### src/rtl/tnn_feature_sequencer.sv
// Feature sequencer for the approximate TNN neuron: packs a stream of quantised
// features into the neuron operand bus, waits for the combinational neuron to
// settle, captures its decision and returns it over a valid/ready result stream.
module tnn_feature_sequencer #(
   parameter int unsigned LANES       = 5,
   parameter int unsigned WIDTH       = 3,
   parameter int unsigned EVAL_CYCLES = 1,
   parameter int unsigned CNT_W       = 16
) (
   input  logic                   clk,
   input  logic                   rst,
   input  logic                   s_valid,
   output logic                   s_ready,
   input  logic [WIDTH-1:0]       s_data,
   input  logic                   s_last,
   output logic [LANES*WIDTH-1:0] vec,
   input  logic                   neuron_out,
   output logic                   m_valid,
   input  logic                   m_ready,
   output logic                   m_class,
   output logic                   m_error,
   output logic [CNT_W-1:0]       sample_cnt
);

   localparam int unsigned VEC_W    = LANES * WIDTH;
   localparam int unsigned IDX_W    = (LANES > 1) ? $clog2(LANES) : 1;
   localparam int unsigned EC_W     = (EVAL_CYCLES > 1) ? $clog2(EVAL_CYCLES) : 1;
   localparam logic [IDX_W-1:0] LAST_IDX = IDX_W'(LANES - 1);
   localparam logic [EC_W-1:0]  EC_LAST  = EC_W'(EVAL_CYCLES - 1);

   typedef enum logic [1:0] {
      ST_COLLECT = 2'd0,
      ST_DRAIN   = 2'd1,
      ST_EVAL    = 2'd2,
      ST_HOLD    = 2'd3
   } state_t;

   state_t             state_q, state_d;
   logic [IDX_W-1:0]   idx_q, idx_d;
   logic [VEC_W-1:0]   vec_q, vec_d;
   logic               err_q, err_d;
   logic [EC_W-1:0]    ecnt_q, ecnt_d;
   logic               s_ready_q, s_ready_d;
   logic               m_valid_q, m_valid_d;
   logic               m_class_q, m_class_d;
   logic               m_error_q, m_error_d;
   logic [CNT_W-1:0]   cnt_q, cnt_d;
   logic               accept;

   assign accept     = s_valid && s_ready_q;
   assign s_ready    = s_ready_q;
   assign vec        = vec_q;
   assign m_valid    = m_valid_q;
   assign m_class    = m_class_q;
   assign m_error    = m_error_q;
   assign sample_cnt = cnt_q;

   // State and datapath registers; reset discards any partial sample.
   always_ff @(posedge clk or posedge rst) begin
      if (rst) begin
         state_q   <= ST_COLLECT;
         idx_q     <= '0;
         vec_q     <= '0;
         err_q     <= 1'b0;
         ecnt_q    <= '0;
         s_ready_q <= 1'b1;
         m_valid_q <= 1'b0;
         m_class_q <= 1'b0;
         m_error_q <= 1'b0;
         cnt_q     <= '0;
      end else begin
         state_q   <= state_d;
         idx_q     <= idx_d;
         vec_q     <= vec_d;
         err_q     <= err_d;
         ecnt_q    <= ecnt_d;
         s_ready_q <= s_ready_d;
         m_valid_q <= m_valid_d;
         m_class_q <= m_class_d;
         m_error_q <= m_error_d;
         cnt_q     <= cnt_d;
      end
   end

   // Next-state and datapath update for collect / drain / evaluate / hold.
   always_comb begin
      state_d   = state_q;
      idx_d     = idx_q;
      vec_d     = vec_q;
      err_d     = err_q;
      ecnt_d    = ecnt_q;
      m_valid_d = m_valid_q;
      m_class_d = m_class_q;
      m_error_d = m_error_q;
      cnt_d     = cnt_q;

      case (state_q)
         ST_COLLECT: begin
            if (accept) begin
               for (int unsigned l = 0; l < LANES; l++) begin
                  if (idx_q == IDX_W'(l)) begin
                     vec_d[l*WIDTH +: WIDTH] = s_data;
                  end
               end
               if (s_last) begin
                  // Short samples leave the remaining lanes at zero.
                  err_d   = (idx_q != LAST_IDX);
                  state_d = ST_EVAL;
               end else if (idx_q == LAST_IDX) begin
                  // Vector full but sample continues: swallow the excess.
                  err_d   = 1'b1;
                  state_d = ST_DRAIN;
               end else begin
                  idx_d = idx_q + IDX_W'(1);
               end
            end
         end

         ST_DRAIN: begin
            if (accept && s_last) begin
               state_d = ST_EVAL;
            end
         end

         ST_EVAL: begin
            if (ecnt_q == EC_LAST) begin
               ecnt_d    = '0;
               m_class_d = neuron_out;
               m_error_d = err_q;
               m_valid_d = 1'b1;
               state_d   = ST_HOLD;
            end else begin
               ecnt_d = ecnt_q + EC_W'(1);
            end
         end

         ST_HOLD: begin
            if (m_ready) begin
               m_valid_d = 1'b0;
               cnt_d     = cnt_q + CNT_W'(1);
               vec_d     = '0;
               idx_d     = '0;
               err_d     = 1'b0;
               state_d   = ST_COLLECT;
            end
         end

         default: begin
            state_d = ST_COLLECT;
         end
      endcase

      s_ready_d = (state_d == ST_COLLECT) || (state_d == ST_DRAIN);
   end

endmodule
### config.mk
export PLATFORM = ihp-sg13g2
export DESIGN_NAME = tnn_feature_sequencer
export DESIGN_NICKNAME = d
export VERILOG_FILES = /design/src/rtl/tnn_feature_sequencer.sv
export SDC_FILE = /design/constraint.sdc
export NUM_CORES = 1
export LEC_CHECK = 0
export BUFFER_PORTS_ARGS = -buffer_cell sg13g2_buf_2
export CAP_MARGIN = 20
export CORE_MARGIN = 30
export CORE_UTILIZATION = 40
export CTS_CLUSTER_SIZE = 8
export DETAILED_ROUTE_END_ITERATION = 6
export PLACE_DENSITY_LB_ADDON = 0.2
export SETUP_SLACK_MARGIN = 0.5
export SLEW_MARGIN = 20
export SYNTH_ARGS = -nofsm -noshare
export SYNTH_HDL_FRONTEND = slang
export SYNTH_SLANG_ARGS = --single-unit
### constraint.sdc
create_clock -name clk -period 1.4 [get_ports clk]
set_input_delay 0.07 -clock clk [delete_from_list [all_inputs] [get_ports clk]]
set_output_delay 0.07 -clock clk [all_outputs]
set_load 0.05 [all_outputs]
== Word level (Yosys, flattened, before mapping) ==
Index checks and enable logic that the tools add are counted.
W data, S select, Z words.
Word-level totals
  register bits after elaboration: 42
  input bits: 9
  output and inout port bits: 35
  word-level logic and storage cells: 84
Cells by class
  add/sub/neg operators: 3
  equal/unequal tests: 20
  multiplexer cells: 28
  bitwise operators: 1
  reductions and logical operators: 18
Operators with widths (number)
  $mux W15: 2
  $pmux W15 S2: 1
  $mux W3: 9
  $reduce_and A4 Y1: 6
  $ne A2 B2 Y1 const B: 10
  $add A16 B1 Y16 const B: 1
  $mux W2: 6
  $pmux W2 S4: 1
  $eq A3 B2 Y1 const B: 2
  $mux W1: 6
  $ne A3 B3 Y1 const B: 2
  $pmux W3 S2: 1
  $reduce_and A5 Y1: 1
  $eq A2 B1 Y1 const B: 2
  $eq A2 B2 Y1 const B: 2
  $logic_not A2 Y1: 2
  $pmux W1 S2: 2
  $reduce_and A2 Y1: 2
  $reduce_bool A2 Y1: 2
  $add A3 B1 Y3 const B: 1
  $eq A3 B1 Y1 const B: 1
  $eq A3 B3 Y1 const B: 1
  $logic_not A3 Y1: 1
  $reduce_and A3 Y1: 1
  other kinds (4): 5

== Logic depth before layout (Yosys ltp) ==
  depth in word-level cells: 7
  gate-level depth with buffers: 5
  mapped depth without buffers: 4

== Worst setup path before layout ==
Ideal clock, no wire load.
  path kind: register to register
  from: reg cnt_q[0], in the netlist sample_cnt[0]
  to: reg cnt_q[8], in the netlist sample_cnt[8]
  library setup time: 0.130 ns
  arrival time: 1.050 ns
  required time: 1.270 ns
  setup slack: 0.220 ns
  cell stages (with the launch flop): 5
  buffers on the path: 0
  period minus slack after synthesis: 1.180 ns
  cells stage by stage: dfrbpq_1 nand2_1 nor4_2 nand4_1 xnor2_1
Between the ends
  cells in the longest elaborated chain, start to end: 1
RTL lines
  start: declaration: RTL line 47  | logic [CNT_W-1:0] cnt_q, cnt_d;
  start signal: assignment: RTL line 81  | cnt_q <= cnt_d;
  $add A16 B1 Y16: RTL line 140  | cnt_d = cnt_q + CNT_W'(1);
No other way between the ends.
A chain may end at the register's enable or synchronous reset.

== Final worst setup path ==
  from: reg state_q[0]
  to: reg cnt_q[11], in the netlist sample_cnt[11]
Between the ends
  cells in the longest elaborated chain, start to end: 2
RTL lines
  start: declaration: RTL line 38  | state_t state_q, state_d;
  start signal: assignment: RTL line 72  | state_q <= state_d;
  $eq A2 B2 Y1: RTL line 97  | case (state_q)
  $reduce_and A2 Y1 (no line)
No other way between the ends.

==> flow_summary_export.csv <==
group,metric,value,unit
run_status,outcome,"complete, no violations",
critical_path,slowest_stage,"dfrbpq_2",
power,p_total,4.61,mW
synthesis,synth_area_per_cell,21.1,um^2
critical_path,rr_startpoint,"state_q[0]",
flow_run,max_cap_violations,0,
power,combPwrFrac,38.3,%
route,wl_per_cell,28.6,um
power,p_int,3.09,mW
synthesis,synth_seq_cells,41,
global_route,grt_pass1_vias,1460,
critical_path,path_class,"reg -> reg",
timing,fmax,0.941,GHz
global_route,grt_max_degree,9,
die,ioPinCount,44,
route,drt_wl_total,7.07,mm
power,seqPwrFrac,50.2,%
cts,clock_path_buffers,2,
route,wl_metal2,3.75,mm
critical_path,cp-start-kind,"flip-flop",
die,start_util,40.3,%
critical_path,crit_top_cell,"buf_2",
placed_design,dp_hpwl,5.11,mm
placed_design,dp_cells,207,
cells_and_area,syn_to_final_growth,29.0,%
cts,numClockSinks,41,
die,die_y,151,um
critical_path,cp_slowest_stage_delay,0.21,ns
global_route,grtUsageTotal,4.23,%
route,viasPerCell,5.79,
synthesis,syn-cell-area,0.00331,mm^2
placed_design,placed_area,0.00379,mm^2
global_route,grt_pass1_wl,9.94,mm
route,dr_wl_metal4,165,um
power,max-vdd-ir-drop,11.4,mV
timing,skew,0.00602,ns
cts,htree_levels,3,
route,wl_metal3,3.16,mm
critical_path,endpoint_kind,"flip-flop",
cts,cts_inserted_buffers,9,
die,dieArea,0.0228,mm^2
cells_and_area,diodes,0,
cts,cts_tree,"built",
cts,clkSlewWorstSetupHoldPaths,0.05,ns
worst_hold_path,min_from,"neuron_out",
power,p_leak,272,nW
timing,fin_setup_tns,0,ns
timing,setup_viol,0,
worst_hold_path,hp-class,"in -> reg",
route,ant_nets,0,
power,swShare,32.8,%
cells_and_area,nFillCells,462,
critical_path,crit_arrival,1.17,ns
synthesis,ys_seq_area_share,60.6,%
timing,maxSlewViolCount,0,
placed_design,port_buffers,43,
route,first_iter_violations,61,
global_route,grt_overflow,0,
critical_path,crit_chain,"nand3_1, buf_2, nor4_2, buf_2, nand4_1, xnor2_1",
timing,drv_fanout,0,
route,vias,1430,
cells_and_area,final_layout_size_suffix_gt1_share,40.9,%
timing,finalHoldViolCount,0,
critical_path,critPathRequiredTime,1.51,ns
cts,clk-insertion-delay-late,0.23,ns
route,dr.pass1.iters,4,
timing,tightest_slew,0.228,ns
critical_path,crit_path_max_fanout,7,
placed_design,place_congestion,0.519,
global_route,antenna_found_initial,0,
timing,slew_headroom,90.9,%
synthesis,synth_cells,157,
timing,rsz0062_at_grt,"true",
cells_and_area,layout.cells.non_filler,247,
die,rows,24,
cells_and_area,final_cell_area,0.00427,mm^2
die,die_w,151,um
route,drc,0,
synthesis,ys_warn_count,1,
cells_and_area,nets,251,
timing,fin_crit_sh,75.9,%
synthesis,synth_cell_types,26,
power,clkPwrFrac,11.6,%
cts,clock_tree.root_cell,"buf_4",
synthesis,syn-num-nets,166,
die,core_area,0.00823,mm^2
die,taps,0,
power,power_switching,1.51,mW
timing,min_period,1.06,ns
power,powerDensity,1080,mW/mm^2
critical_path,cp-startpoint,"state_q[0]",
==> power by group through the flow <==
stage / combinational [mW] / sequential [mW] / clock (mW)
finish: 1.76 / 2.31 / 0.532
CTS: 1.69 / 2.31 / 0.546
floorplan: 0.600 / 2.79 / 0
global placement: 1.48 / 2.32 / 0
detailed placement: 1.49 / 2.35 / 0
global route: 1.87 / 2.34 / 0.590
==> cells by family (layout without fill, tap and decap cells) <==
family          after synthesis  count (layout)  share of synthesized area, %
compound gates               22              22                          6.41
xor+xnor                     16              16                          7.01
buf+inv                      11             101                          2.19
flops                        41              41                          60.6
mux                          17              17                          9.31
simple gates                 50              50                          14.5
==> worst paths after layout <==
check / slack (ns) / endpoint / cells after the start
setup reg to reg: 0.34 / sample_cnt[11] / 6
hold / removal: 0.03 / m_class / 2
setup / recovery: 0.34 / sample_cnt[11] / 6
min in group asynchronous: 0.11 / vec[1] / 2
max in group asynchronous: 0.89 / m_valid / 4
hold reg to reg: 0.28 / sample_cnt[11] / 1
==> cells in the final DEF, fill, tap and decap left out, drive strengths merged, types with 3 or more instances in the layout <==
master / synthesis / final
a21o: 3 / 3
a21oi: 8 / 8
and2: 4 / 4
buf: 3 / 86
dfrbpq: 41 / 41
inv: 8 / 15
mux2: 17 / 17
nand2: 12 / 12
nand2b: 3 / 3
nand3: 5 / 5
nand4: 7 / 7
nor2: 7 / 7
nor3: 3 / 3
nor4: 3 / 3
o21ai: 10 / 10
xnor2: 13 / 13
xor2: 3 / 3
==> routing by layer <==
layer	global-route usage, %	vias to the layer above	part of all wire (%)
Metal1	-	750	-
Metal2	10.7	644	53
Metal3	6.71	36	45
Metal4	0	0	2.3
Metal5	0	-	0
==> cell type report <==
cell class | instances | area, um^2 | share of cell area [%]
Sequential cell | 41 | 2030 | 47.6
Multi-Input combinational cell | 105 | 1290 | 30.1
Timing Repair Buffer | 77 | 735 | 17.2
Clock buffer | 9 | 131 | 3.06
Inverter | 8 | 47.2 | 1.10
Clock inverter | 7 | 38.1 | 0.892
==> synthesized netlist by cell type (all sizes together) <==
| library cell | n | area share [%] |
|---|---|---|
| inv | 8 | 1.3 |
| a21o | 3 | 1.2 |
| a21oi | 8 | 2.2 |
| dfrbpq | 41 | 61 |
| nor2b | 2 | 0.55 |
| buf | 3 | 0.88 |
| nor2 | 7 | 1.5 |
| and2 | 4 | 1.1 |
| xor2 | 3 | 1.3 |
| nor3 | 3 | 0.82 |
| nand3 | 5 | 1.4 |
| nand2 | 12 | 2.7 |
| or3 | 1 | 0.38 |
| o21ai | 10 | 2.7 |
| nand4 | 7 | 2.3 |
| a22oi | 1 | 0.33 |
| xnor2 | 13 | 5.7 |
| nand2b | 3 | 0.99 |
| mux2 | 17 | 9.3 |
| nor4 | 3 | 1.6 |
| and3 | 2 | 0.77 |
| or2 | 1 | 0.27 |
==> timing repair <==
action,CTS,global route
gates resized for setup,13,15
setup buffers,18,6
hold buffers,0,0
gates cloned,0,0
pin swaps,15,14
setup endpoints to repair,31,36
==> sequential cells by signal (all words and copies together), names as in the netlist <==
signal and flops:
err_q 1, idx_q 3, m_class 1, m_error 1
m_valid 1, s_ready 1, sample_cnt 16, state_q 2
vec 15
==> worst max-delay path, delay by kind of cell, from the launching register on <==
family                 cells  cell delay (ns)
AND/OR/NAND/NOR            3             0.36
XOR/XNOR                   1             0.12
buffers and inverters      2             0.26
flip-flops                 1             0.21
==> metrics by stage <==
stage | setup slack [ns] | utilization (%) | hold slack, ns
after global routing | 0.258 | 51.9 | 0.0172
final | 0.337 | 51.9 | 0.0344
after global placement | 0.261 | 46.0 | 0.265
after CTS | 0.368 | 50.8 | 0.0269
after floorplan | 0.365 | - | 0.199
after detailed placement | 0.204 | 46.0 | 0.279
Note: power is estimated with default switching activity, not from simulation.
